### config.mk
export PLATFORM = asap7
export DESIGN_NAME = boton_evento
export DESIGN_NICKNAME = d
export VERILOG_FILES = /design/src/rtl/boton_evento.sv
export SDC_FILE = /design/constraint.sdc
export NUM_CORES = 1
export LEC_CHECK = 0
export BUFFER_PORTS_ARGS = -buffer_cell BUFx2_ASAP7_75t_R
export CAP_MARGIN = 20
export CORE_ASPECT_RATIO = 1.25
export CORE_MARGIN = 0.5
export CORE_UTILIZATION = 61
export CORNER = BC
export DETAILED_ROUTE_END_ITERATION = 7
export HOLD_SLACK_MARGIN = 2.0
export PLACE_DENSITY = 0.81
export SLEW_MARGIN = 40
export SYNTH_ARGS = -nofsm -noshare
export SYNTH_HDL_FRONTEND = slang
export SYNTH_SLANG_ARGS = --single-unit
### constraint.sdc
# times in ps, capacitances in fF
create_clock -name clk -period 290 [get_ports clk]
set_clock_uncertainty 10 [all_clocks]
set_input_delay 14.5 -clock clk [delete_from_list [all_inputs] [get_ports clk]]
set_output_delay 14.5 -clock clk [all_outputs]
set_load 2 [all_outputs]
### src/rtl/boton_evento.sv
// boton_evento: classifies a debounced button level into short, long and auto-repeat pulses.
// Optional macro BOTON_REPEAT_EN enables the repeat_press pulses while held.
module boton_evento #(
  parameter int LONG_TIME   = 25000000,
  parameter int REPEAT_TIME = 5000000
) (
  input  logic clk,
  input  logic reset,
  input  logic btn_in,
  output logic short_press,
  output logic long_press,
  output logic repeat_press,
  output logic held
);
  localparam int MX = LONG_TIME > REPEAT_TIME ? LONG_TIME : REPEAT_TIME;
  localparam int CW = $clog2(MX);
  localparam logic [CW-1:0] ONE = CW'(1);
  localparam logic [CW-1:0] L1  = CW'(LONG_TIME - 1);
  typedef enum logic [1:0] {IDLE, PRESS, HOLD} state_t;
  state_t state, state_n;
  logic [CW-1:0] cnt, cnt_n;
  logic short_n, long_n;
`ifdef BOTON_REPEAT_EN
  localparam logic [CW-1:0] R1 = CW'(REPEAT_TIME - 1);
  logic rep_n;
`endif
  always_comb begin
    state_n = state;
    cnt_n   = cnt;
    short_n = 1'b0;
    long_n  = 1'b0;
`ifdef BOTON_REPEAT_EN
    rep_n   = 1'b0;
`endif
    case (state)
      IDLE: if (btn_in) begin
        state_n = PRESS;
        cnt_n   = ONE;
      end
      PRESS: if (!btn_in) begin
        state_n = IDLE;
        short_n = 1'b1;
      end else if (cnt == L1) begin
        state_n = HOLD;
        long_n  = 1'b1;
        cnt_n   = '0;
      end else cnt_n = cnt + ONE;
      HOLD: if (!btn_in) state_n = IDLE;
`ifdef BOTON_REPEAT_EN
      else if (cnt == R1) begin
        rep_n = 1'b1;
        cnt_n = '0;
      end else cnt_n = cnt + ONE;
`endif
      default: state_n = IDLE;
    endcase
  end
  always_ff @(posedge clk or negedge reset) begin
    if (!reset) begin
      state       <= IDLE;
      cnt         <= '0;
      short_press <= 1'b0;
      long_press  <= 1'b0;
      held        <= 1'b0;
    end else begin
      state       <= state_n;
      cnt         <= cnt_n;
      short_press <= short_n;
      long_press  <= long_n;
      held        <= state_n != IDLE;
    end
  end
`ifdef BOTON_REPEAT_EN
  always_ff @(posedge clk or negedge reset) begin
    if (!reset) repeat_press <= 1'b0;
    else repeat_press <= rep_n;
  end
`else
  assign repeat_press = 1'b0;
`endif
endmodule
-- Yosys cells after proc, flatten, opt, wreduce, memory -nomap -nowiden
Cells that the tools add are included.
- $add $sub $neg: 1
- equal/unequal tests: 5
- multiplexer cells: 14
- reductions and logical operators: 4
- operators by type and width (kind ; count):
    2-to-1 mux 25 bit ; 3
    one-hot mux 25 bit (2 select lines) ; 1
    adder 25 x 1 -> 25 bit, second input constant ; 1
    == test 25 bit, second input constant ; 1
    2-to-1 mux 2 bit ; 4
    one-hot mux 2 bit (3 select lines) ; 1
    2-to-1 mux 1 bit ; 5
    inequality test 2 bit, second input constant ; 2
    nonzero test 2 bit ; 2
    AND reduction 3 bit ; 1
    == test 2 x 1 -> 1 bit, second input constant ; 1
    == test 2 bit, second input constant ; 1
    logical NOT 2 bit ; 1
- flip-flop bits (word level): 30
- input port bits: 3
- output and inout bits: 4
- logic and storage cells: 29

-- Logic depth before layout (Yosys ltp)
Gate-level depths: netlist (run 1).
- word-level depth: 5
- gate-level depth with buffers: 8

-- Worst setup path after synthesis (run 1)
OpenSTA, ideal clock, no wires.
- path type: register to register
- start point: reg cnt[7]
- end point: reg cnt[20]
- arrival time: 215.2 ps
- data required time: 265.3 ps
- setup slack: 50.2 ps
- cell stages (with the launch flop): 7
- path buffers: 1
- clock period less this slack: 239.8 ps
- cells stage by stage: DFFASRHQNx1 > OR5x1 > OR5x1 > BUFx3 > OR3x2 > XOR2x2 > AND2x2
- cells in the longest elaborated chain, start to end: 4
- elaborated cells on any way between the ends: 5
- classes of those cells: add/sub (1); eq/ne (1); mux (3)
- RTL lines (item ; line ; text):
    from (decl) ; 21 ; logic [CW-1:0] cnt, cnt_n;
    from (signal assigned) ; 67 ; cnt <= cnt_n;
    adder 25 x 1 -> 25 bit / == test 25 bit (equally long branches) ; 47, 43 ;
    2-to-1 mux 25 bit (*) ; 43 ; end else if (cnt == L1) begin
    2-to-1 mux 25 bit (*) ; 40 ; PRESS: if (!btn_in) begin
    one-hot mux 25 bit (2 select lines) (*) ; 35 ; case (state)
Every way passes the cells marked *; elsewhere a longest branch is shown, timed or not. The select of a mux whose other input is x is not followed.
A chain may end at the register's enable or synchronous reset.

-- Worst setup path after layout (run 1)
- start point: reg cnt[8]
- end point: reg cnt[20]
The elaborated chain is that of the path after synthesis.

==> results of run 1 <==
==> metal layers <==
metal / track usage / part of all wire / routed length (um) / vias up
M3: 0.2278 / 0.56 / 236 / 116
M2: 0.2346 / 0.32 / 134 / 944
M1: - / - / - / 641
M5: 0.03151 / 0.024 / 10 / 0
M4: 0.02572 / 0.10 / 42 / 16
M6: 0 / 0 / 0 / 0
M7: 0 / 0 / 0 / -
==> power breakdown <==
part / switching [W] / internal (W)
combinational: 0.0000239 / 0.0000158
clock: 0.0000527 / 0.0000660
sequential: 0.00000940 / 0.000103
==> worst reg2reg max path: stages (launching register included) <==
cell and delay, ps:
DFFASRHQNx1 56, OR5x1 45, OR5x1 55, OR3x2 36, XOR2x2 26, AND2x2 14
==> per-stage QoR <==
| stage | hold WS [ps] | cells | utilization |
|---|---|---|---|
| after floorplan | -12.40 | 197 | - |
| after global placement | 21.08 | 250 | 0.6979 |
| after detailed placement | 21.63 | 250 | 0.6979 |
| after CTS | 3.136 | 262 | 0.7267 |
| after global routing | 2.530 | 262 | 0.7267 |
| final | 0.6303 | 262 | 0.7267 |
==> placed cells by master, fill, tap and decap left out <==
cell type	instances
AND2x2	8
AND3x1	13
AND3x2	1
AND4x1	2
AND5x1	1
AO21x1	4
AOI211x1	3
AOI21x1	1
BUFx12	1
BUFx2	15
BUFx3	4
BUFx8	1
DFFASRHQNx1	30
INVx1	12
NAND2x1	12
NOR2x1	4
NOR3x1	1
OA211x2	2
OA21x2	4
OA31x2	1
OAI21x1	9
OAI22x1	2
OR2x2	8
OR3x1	18
OR3x2	1
OR4x1	8
OR5x1	6
TIEHIx1	30
TIELOx1	1
XOR2x2	7
==> registers in the layout (all words and copies together) (netlist names) <==
register,count
state,2
long_press,1
cnt,25
short_press,1
held,1
==> cells by family after synthesis <==
group	synth area share
simple gates	0.3125
flops	0.4607
compound gates	0.1294
buf+inv	0.04843
xor+xnor	0.04548
other cells	0.003544
==> repair_timing <==
| action | in CTS | in global routing |
|---|---|---|
| resized for setup | 0 | 0 |
| hold buffers | 4 | 0 |
| endpoints found under the hold margin | 34 | 0 |
==> how the worst max path moves through the flow <==
stage | startpoint | to | slack, ps | cells past startpoint
global route | cnt[8]$_DFFE_PN0P_ | cnt[20]$_DFFE_PN0P_ | 31 | 5
finish | cnt[8]$_DFFE_PN0P_ | cnt[20]$_DFFE_PN0P_ | 36 | 5
floorplan | cnt[7]$_DFFE_PN0P_ | cnt[20]$_DFFE_PN0P_ | 50 | 6
detailed placement | cnt[8]$_DFFE_PN0P_ | cnt[20]$_DFFE_PN0P_ | 39 | 5
global placement | cnt[8]$_DFFE_PN0P_ | cnt[20]$_DFFE_PN0P_ | 43 | 5
CTS | cnt[8]$_DFFE_PN0P_ | cnt[20]$_DFFE_PN0P_ | 36 | 5
==> layout make-up <==
class | instances | area (um^2)
multi-input combinational | 116 | 12.03
sequential | 30 | 11.37
fill | 213 | 10.77
timing repair buffer | 13 | 1.006
tie | 31 | 1.356
inverter | 12 | 0.5249
tap | 52 | 1.516
clock buffer | 8 | 0.8456
==> metrics.cfg, run 1 <==
[power]
finalPower_w=0.0002709
leakage_nw=12.64
ir_worst_vdd_uv=4097
pwr_density_cell_nw_per_um2=9455

[worst_setup_path]
path_class=flop to flop
critical_path.cell_chain=OR5x1 > OR5x1 > OR3x2 > XOR2x2 > AND2x2
regToRegStartpoint=cnt[8]$_DFFE_PN0P_
cpMaxStageDelayCell=DFFASRHQNx1
r2r-end=cnt[20]$_DFFE_PN0P_
path_max_fanout=8
cp-end-kind=flop
crit_arrival_ps=269
cpMostUsedCell=OR5x1
worstPathRequired_ps=305
critPathLaunchType=flop
reg2reg_depth=5
critPathMaxStageDelay_ps=56
critPathBufInv=0
worst-r2r-setup-slack_ps=36
cp_top_family=simple AND/OR/NAND/NOR gates

[logic_synthesis]
synth_most_common_cell=DFFASRHQNx1
yosysWarnings=1
synth_top_area_frac=0.4607
synth_area_leaders=DFFASRHQNx1 46%, OR3x1 6.4%, AND3x1 4.6%
syn_avg_cell_area_um2=0.1469
synthesis.area_um2=24.68
yosys_most_used_dff=DFFASRHQNx1
ys_seq_area_frac=0.4607
synth.largest_area_cell=DFFASRHQNx1
synth_common_cells=30 x DFFASRHQNx1, 18 x OR3x1, 13 x AND3x1
synth_cells=168
synth.distinct_cells=29
async_flop_share=1.000
ys_seq_elements=30

[global_route]
grt_pass1_vias=1639
grt_start_max_net_pins=31
grtUsageTotal=0.1066
grt_remaining_overflow=0
grt_pass1_wl_um=721

[routing]
drc=0
vias=1717
drt-pass1-iter-count=2
drtIter0Drc=56
drtAntennaViolNets=0
wirelength_um=422
wl_per_cell_um=1.611
detail_route.vias_per_cell=6.553

[placement]
place_congestion=0.4967
placed_area_um2=27.51
port_buffers=5
dpl.hpwl_um=315.1
dp_slack_ps=39.34

[floorplan]
initial_core_util=0.6261
core-area_um2=39.42
row_count=26
num_io_pins=7
die_x_um=6.689
die_y_um=8.111
dieArea_um2=54.25

[outcome]
status=complete, no violations

[clock_network]
clkLatencyLatePin_ps=37
clk_pin_slew_ps=21
cts_buffers=5
root_buffer=BUFx2
h-tree-depth=2
cts_tree=built
clockBufferDepth=2
cts.sinks=30
post-cts-setup-buffer-count=0

[final_layout]
area_delta_synth_final_pct=16.07
antenna-diode-count=0
fin_area_um2=28.65
nets=212
drive_gt1_frac=0.2524

[timing]
final.period_utilization=0.8759
finalSetupViolCount=0
worst_pin_slew_ps=95.90
relSlewSlack=0.7003
finalHoldViolCount=0
drv_slew=0
final.min_clock_period_ps=254.0
clock.fmax_ghz=3.937
setup-tns-final_ps=0
postLayoutSetupSlackWorst_ps=35.98
rsz0062_at_grt=no

[job]
maxCapViolCount=0

[worst_hold_path]
min_path_type=primary input to asynchronous set/reset pin

(Power assumes the default switching activity.)
==> run 2: changes to the inputs <==
==> constraint.sdc (replaced) <==
# times in ps, capacitances in fF
create_clock -name clk -period 290 [get_ports clk]
set_clock_uncertainty 10 [all_clocks]
set_input_delay 43.5 -clock clk [delete_from_list [all_inputs] [get_ports clk]]
set_output_delay 43.5 -clock clk [all_outputs]
set_load 2 [all_outputs]
==> metrics.cfg, run 2 (same netlist as run 1, synthesis figures left out) <==
[outcome]
status=complete, no violations

[timing]
finalHoldViolCount=0  ; unchanged
final.period_utilization=0.8820  ; +0.006085
relSlewSlack=0.7033  ; +0.002955
finalSetupViolCount=0  ; unchanged
rsz0062_at_grt=no
drv_slew=0  ; unchanged
setup-tns-final_ps=0  ; unchanged
final.min_clock_period_ps=255.8  ; +1.765 ps
worst_pin_slew_ps=94.95  ; -0.9457 ps
clock.fmax_ghz=3.910  ; -0.69%

[clock_network]
cts_buffers=5  ; unchanged
clkLatencyLatePin_ps=37  ; about the same
ctsHoldBuffers=0  ; -4
cts_tree=built
h-tree-depth=2  ; unchanged
clockBufferDepth=2  ; unchanged
cts.sinks=30  ; unchanged
post_cts_resized=0  ; unchanged
root_buffer=BUFx2
post-cts-setup-buffer-count=0  ; unchanged
clk_pin_slew_ps=20  ; about the same

[job]
maxCapViolCount=0  ; unchanged

[floorplan]
core-area_um2=39.42  ; unchanged
die_x_um=6.689  ; unchanged
row_count=26  ; unchanged
num_io_pins=7  ; unchanged
initial_core_util=0.6261  ; unchanged
die_y_um=8.111  ; unchanged
dieArea_um2=54.25  ; unchanged

[placement]
port_buffers=5  ; unchanged
place_congestion=0.4967  ; unchanged
dp.cells=250  ; unchanged
dpl.hpwl_um=315.1  ; unchanged
placed_area_um2=27.51  ; unchanged

[power]
intPower_w=0.0001839  ; -0.48%
pwr_density_cell_nw_per_um2=9488  ; +0.35%
ir_worst_vdd_uv=4096  ; about the same
p_switching_w=0.00008512  ; -1.1%
swShare=0.3163  ; -0.001345
leakage_nw=12.47  ; -1.4%
power_frac_seq=0.418  ; +0.003
finalPower_w=0.0002691  ; -0.68%
combPwrFrac=0.143  ; -0.004
p_clk_frac=0.439  ; about the same

[final_layout]
multi_input_area_um2=12.03  ; unchanged
fin_area_um2=28.36  ; -1.0%
fill_cells=214  ; +0.47%
largest_register=cnt
area_delta_synth_final_pct=14.88
top_regs=cnt x25, state x2
antenna-diode-count=0  ; unchanged
seqCellArea_um2=11.37  ; unchanged
nets=208  ; -1.9%
final_cell_mix=30 x DFFASRHQNx1, 30 x TIEHIx1, 18 x OR3x1
drive_gt1_frac=0.2379  ; -0.01452
largest_reg_flops=25  ; unchanged
final_cells=258  ; -1.5%

[worst_setup_path]
worstPathRequired_ps=304  ; about the same
cp-end-kind=flop
crit_arrival_ps=270  ; about the same
path_class=flop to flop
critPathLaunchType=flop
path_max_fanout=8  ; unchanged

[routing]
detail_route.vias_per_cell=6.380  ; -2.6%
drtIter0Drc=69  ; +23%
wl_m2_um=137  ; +2.2%
drt-pass1-iter-count=3  ; +1
dr_wl_m4_um=35  ; -17%
wirelength_um=416  ; -1.4%
drtAntennaViolNets=0  ; unchanged
vias=1646  ; -4.1%
m3RoutedLength_um=234  ; -0.85%
wl_per_cell_um=1.612  ; +0.11%
drc=0  ; unchanged

[global_route]
m2_usage=0.2346  ; unchanged
use_m4=0.02653  ; +0.0008039
use_m3=0.2244  ; -0.003417
grt_pass1_vias=1617  ; -1.3%
grtUsageTotal=0.1059  ; -0.0006922
grt_start_max_net_pins=31  ; unchanged
grt_busiest_layer=M2
grt_pass1_wl_um=715  ; -0.83%
grt_remaining_overflow=0  ; unchanged

[worst_hold_path]
min_path_type=primary input to flop

-- run 2: cell type report --
class,instances,area share
Multi-Input combinational cell,116,0.4242
Clock buffer,8,0.02982
Tie cell,31,0.04781
Inverter,12,0.01851
Tap cell,52,0.05347
Timing Repair Buffer,9,0.02519
Sequential cell,30,0.4010
-- run 2: worst paths after layout --
check / slack, ps / to / depth (start not counted) / start
hold reg to reg: 33 / cnt[21]$_DFFE_PN0P_ / 1 / cnt[21]$_DFFE_PN0P_
max in group asynchronous: 240 / cnt[9]$_DFFE_PN0P_ / 1 / reset
setup / recovery: 34 / cnt[20]$_DFFE_PN0P_ / 5 / cnt[8]$_DFFE_PN0P_
min in group asynchronous: 9 / held$_DFF_PN0_ / 1 / reset
setup reg to reg: 34 / cnt[20]$_DFFE_PN0P_ / 5 / cnt[8]$_DFFE_PN0P_
hold / removal: 9 / state[1]$_DFF_PN0_ / 2 / btn_in
-- run 2: metrics by stage --
step	hold WS, ps	setup WS, ps	util
final	9.175	34.21	0.7193
after global routing	6.943	31.12	0.7193
after CTS	8.426	36.49	0.7193
after detailed placement	33.18	39.34	0.6979
after global placement	33.22	43.39	0.6979
after floorplan	16.60	50.18	-
-- run 2: power by group through the flow --
stage	clock network [W]	registers [W]	logic, W
floorplan	0	0.000113	0.0000332
global placement	0	0.000115	0.0000375
detailed placement	0	0.000115	0.0000383
CTS	0.000119	0.000112	0.0000384
global route	0.000124	0.000113	0.0000407
finish	0.000118	0.000112	0.0000384
-- run 2: critical path, cell delays in order, from the launching register on --
cell,delay [ps]
DFFASRHQNx1,56
OR5x1,45
OR5x1,55
OR3x2,35
XOR2x2,26
AND2x2,14
-- run 2: routing by layer --
metal | up-vias | share of wire
M1 | 633 | -
M2 | 908 | 0.33
M3 | 92 | 0.56
M4 | 13 | 0.084
M5 | 0 | 0.022
M6 | 0 | 0
M7 | - | 0
==> run 3: changes to the inputs <==
--- a/config.mk
+++ b/config.mk
@@ -7,13 +7,12 @@
 export LEC_CHECK = 0
 export BUFFER_PORTS_ARGS = -buffer_cell BUFx2_ASAP7_75t_R
 export CAP_MARGIN = 20
-export CORE_ASPECT_RATIO = 1.25
 export CORE_MARGIN = 0.5
 export CORE_UTILIZATION = 61
 export CORNER = BC
 export DETAILED_ROUTE_END_ITERATION = 7
 export HOLD_SLACK_MARGIN = 2.0
-export PLACE_DENSITY = 0.81
+export PLACE_DENSITY_LB_ADDON = 0.2
 export SLEW_MARGIN = 40
 export SYNTH_ARGS = -nofsm -noshare
 export SYNTH_HDL_FRONTEND = slang
==> metrics.cfg, run 3 (same netlist as run 1, synthesis figures left out) <==
[outcome]
status=complete, no violations

[timing]
clock.fmax_ghz=3.886  ; -0.59%
worst_pin_slew_ps=94.52  ; -0.4323 ps
finalSetupViolCount=0  ; unchanged
drv_slew=0  ; unchanged
final.min_clock_period_ps=257.3  ; +1.523 ps
setup-tns-final_ps=0  ; unchanged
final.period_utilization=0.8873  ; +0.005251
postLayoutSetupSlackWorst_ps=32.69  ; -1.523 ps
rsz0062_at_grt=no
finalHoldViolCount=0  ; unchanged
relSlewSlack=0.7046  ; +0.001351

[clock_network]
cts_tree=built
post-cts-setup-buffer-count=0  ; unchanged
h-tree-depth=2  ; unchanged
clockBufferDepth=2  ; unchanged
cts.sinks=30  ; unchanged
post_cts_resized=0  ; unchanged
cts_buffers=5  ; unchanged
ctsHoldBuffers=0  ; unchanged
root_buffer=BUFx2
clk_pin_slew_ps=23  ; +2 ps
clkLatencyLatePin_ps=37  ; about the same

[floorplan]
dieArea_um2=54.18  ; -0.13%
core-area_um2=39.23  ; -0.48%
num_io_pins=7  ; unchanged
die_y_um=7.361  ; -9.2%
initial_core_util=0.6291  ; +0.003016
die_x_um=7.361  ; +10%
row_count=23  ; -12%

[final_layout]
final_cell_mix=30 x DFFASRHQNx1, 30 x TIEHIx1, 18 x OR3x1
largest_register=cnt
drive_gt1_frac=0.2379  ; unchanged
antenna-diode-count=0  ; unchanged
fill_cells=188  ; -12%
nets=208  ; unchanged
top_regs=cnt x25, state x2
largest_reg_flops=25  ; unchanged
seqCellArea_um2=11.37  ; unchanged
multi_input_area_um2=12.03  ; unchanged
area_delta_synth_final_pct=14.23

[global_route]
grt_pass1_vias=1574  ; -2.7%
grt_remaining_overflow=0  ; unchanged
grt_start_max_net_pins=31  ; unchanged
grtUsageTotal=0.1089  ; +0.002978
grt_pass1_wl_um=700  ; -2.1%

[worst_setup_path]
startpoint=cnt[8]$_DFFE_PN0P_
path_max_fanout=8  ; unchanged
path_class=flop to flop
worstPathRequired_ps=305  ; about the same
critPathLaunchType=flop
regToRegStartpoint=cnt[8]$_DFFE_PN0P_
cp-end-kind=flop
crit_arrival_ps=273  ; +3 ps

[power]
ir_worst_vdd_uv=3071  ; -25%
leakage_nw=12.49  ; +0.17%
pwr_density_cell_nw_per_um2=9607  ; +1.3%

[placement]
dpl.hpwl_um=305.1  ; -3.2%
port_buffers=5  ; unchanged
dp_slack_ps=36.82  ; -2.519 ps
place_congestion=0.4756  ; -4.2%

[routing]
wl_per_cell_um=1.635  ; +1.4%
drtAntennaViolNets=0  ; unchanged
vias=1683  ; +2.2%
drt-pass1-iter-count=2  ; -1
wirelength_um=412  ; -0.96%
drtIter0Drc=8  ; -88%
drc=0  ; unchanged
detail_route.vias_per_cell=6.679  ; +4.7%

[job]
maxCapViolCount=0  ; unchanged

[worst_hold_path]
min_path_type=primary input to asynchronous set/reset pin

[run 3: changes by cell type in the layout (fill, tap and decap cells not counted)]
cell	change
BUFx2	-1
INVx4	+1
[run 3: final cells by class]
cell class | instances | area share
timing repair buffer | 9 | 0.02534
clock buffer | 7 | 0.02740
tie | 31 | 0.04809
multi-input combinational | 116 | 0.4266
clock inverter | 1 | 0.003102
sequential | 30 | 0.4033
inverter | 12 | 0.01861
tap | 46 | 0.04757
[run 3: path summary, 6_finish.rpt]
check	end	slack, ps	depth (start not counted)
worst max-delay path	cnt[20]$_DFFE_PN0P_	33	5
worst min-delay path	cnt[20]$_DFFE_PN0P_	8	1
worst max register to register	cnt[20]$_DFFE_PN0P_	33	5
worst min register to register	cnt[21]$_DFFE_PN0P_	33	1
max in group asynchronous	cnt[11]$_DFFE_PN0P_	241	1
min in group clk	held$_DFF_PN0_	9	2
[run 3: stage by stage]
stage | instance area (um^2) | cells | utilization | hold slack [ps] | power, W
after floorplan | 25.95 | 197 | - | 16.60 | 0.0001465
after global placement | 27.34 | 244 | 0.6968 | 31.93 | 0.0001524
after detailed placement | 27.34 | 244 | 0.6968 | 32.93 | 0.0001533
after CTS | 28.20 | 252 | 0.7187 | 8.172 | 0.0002714
after global routing | 28.20 | 252 | 0.7187 | 7.397 | 0.0002786
final | 28.20 | 252 | 0.7187 | 8.328 | 0.0002709
[run 3: routing by layer]
metal,vias up,global-route usage,wire (um),part of all wire
M1,633,-,-,-
M7,-,0,0,0
M5,0,0.02677,7,0.017
M3,112,0.2339,226,0.55
M4,12,0.03257,39,0.095
M6,0,0,0,0
M2,926,0.2388,139,0.34
[run 3: power by group]
part	switching [W]	total [W]	leakage, nW	internal [W]
Sequential	0.00000916	0.000112	3.10	0.000103
Combinational	0.0000236	0.0000385	8.73	0.0000149
Clock	0.0000564	0.000120	0.663	0.0000639
Total	0.0000892	0.000271	12.5	0.000182
[run 3: critical path: stages, from the launching register on]
cell and delay [ps]:
DFFASRHQNx1 57, OR5x1 46, OR5x1 55, OR3x2 35, XOR2x2 26, AND2x2 14
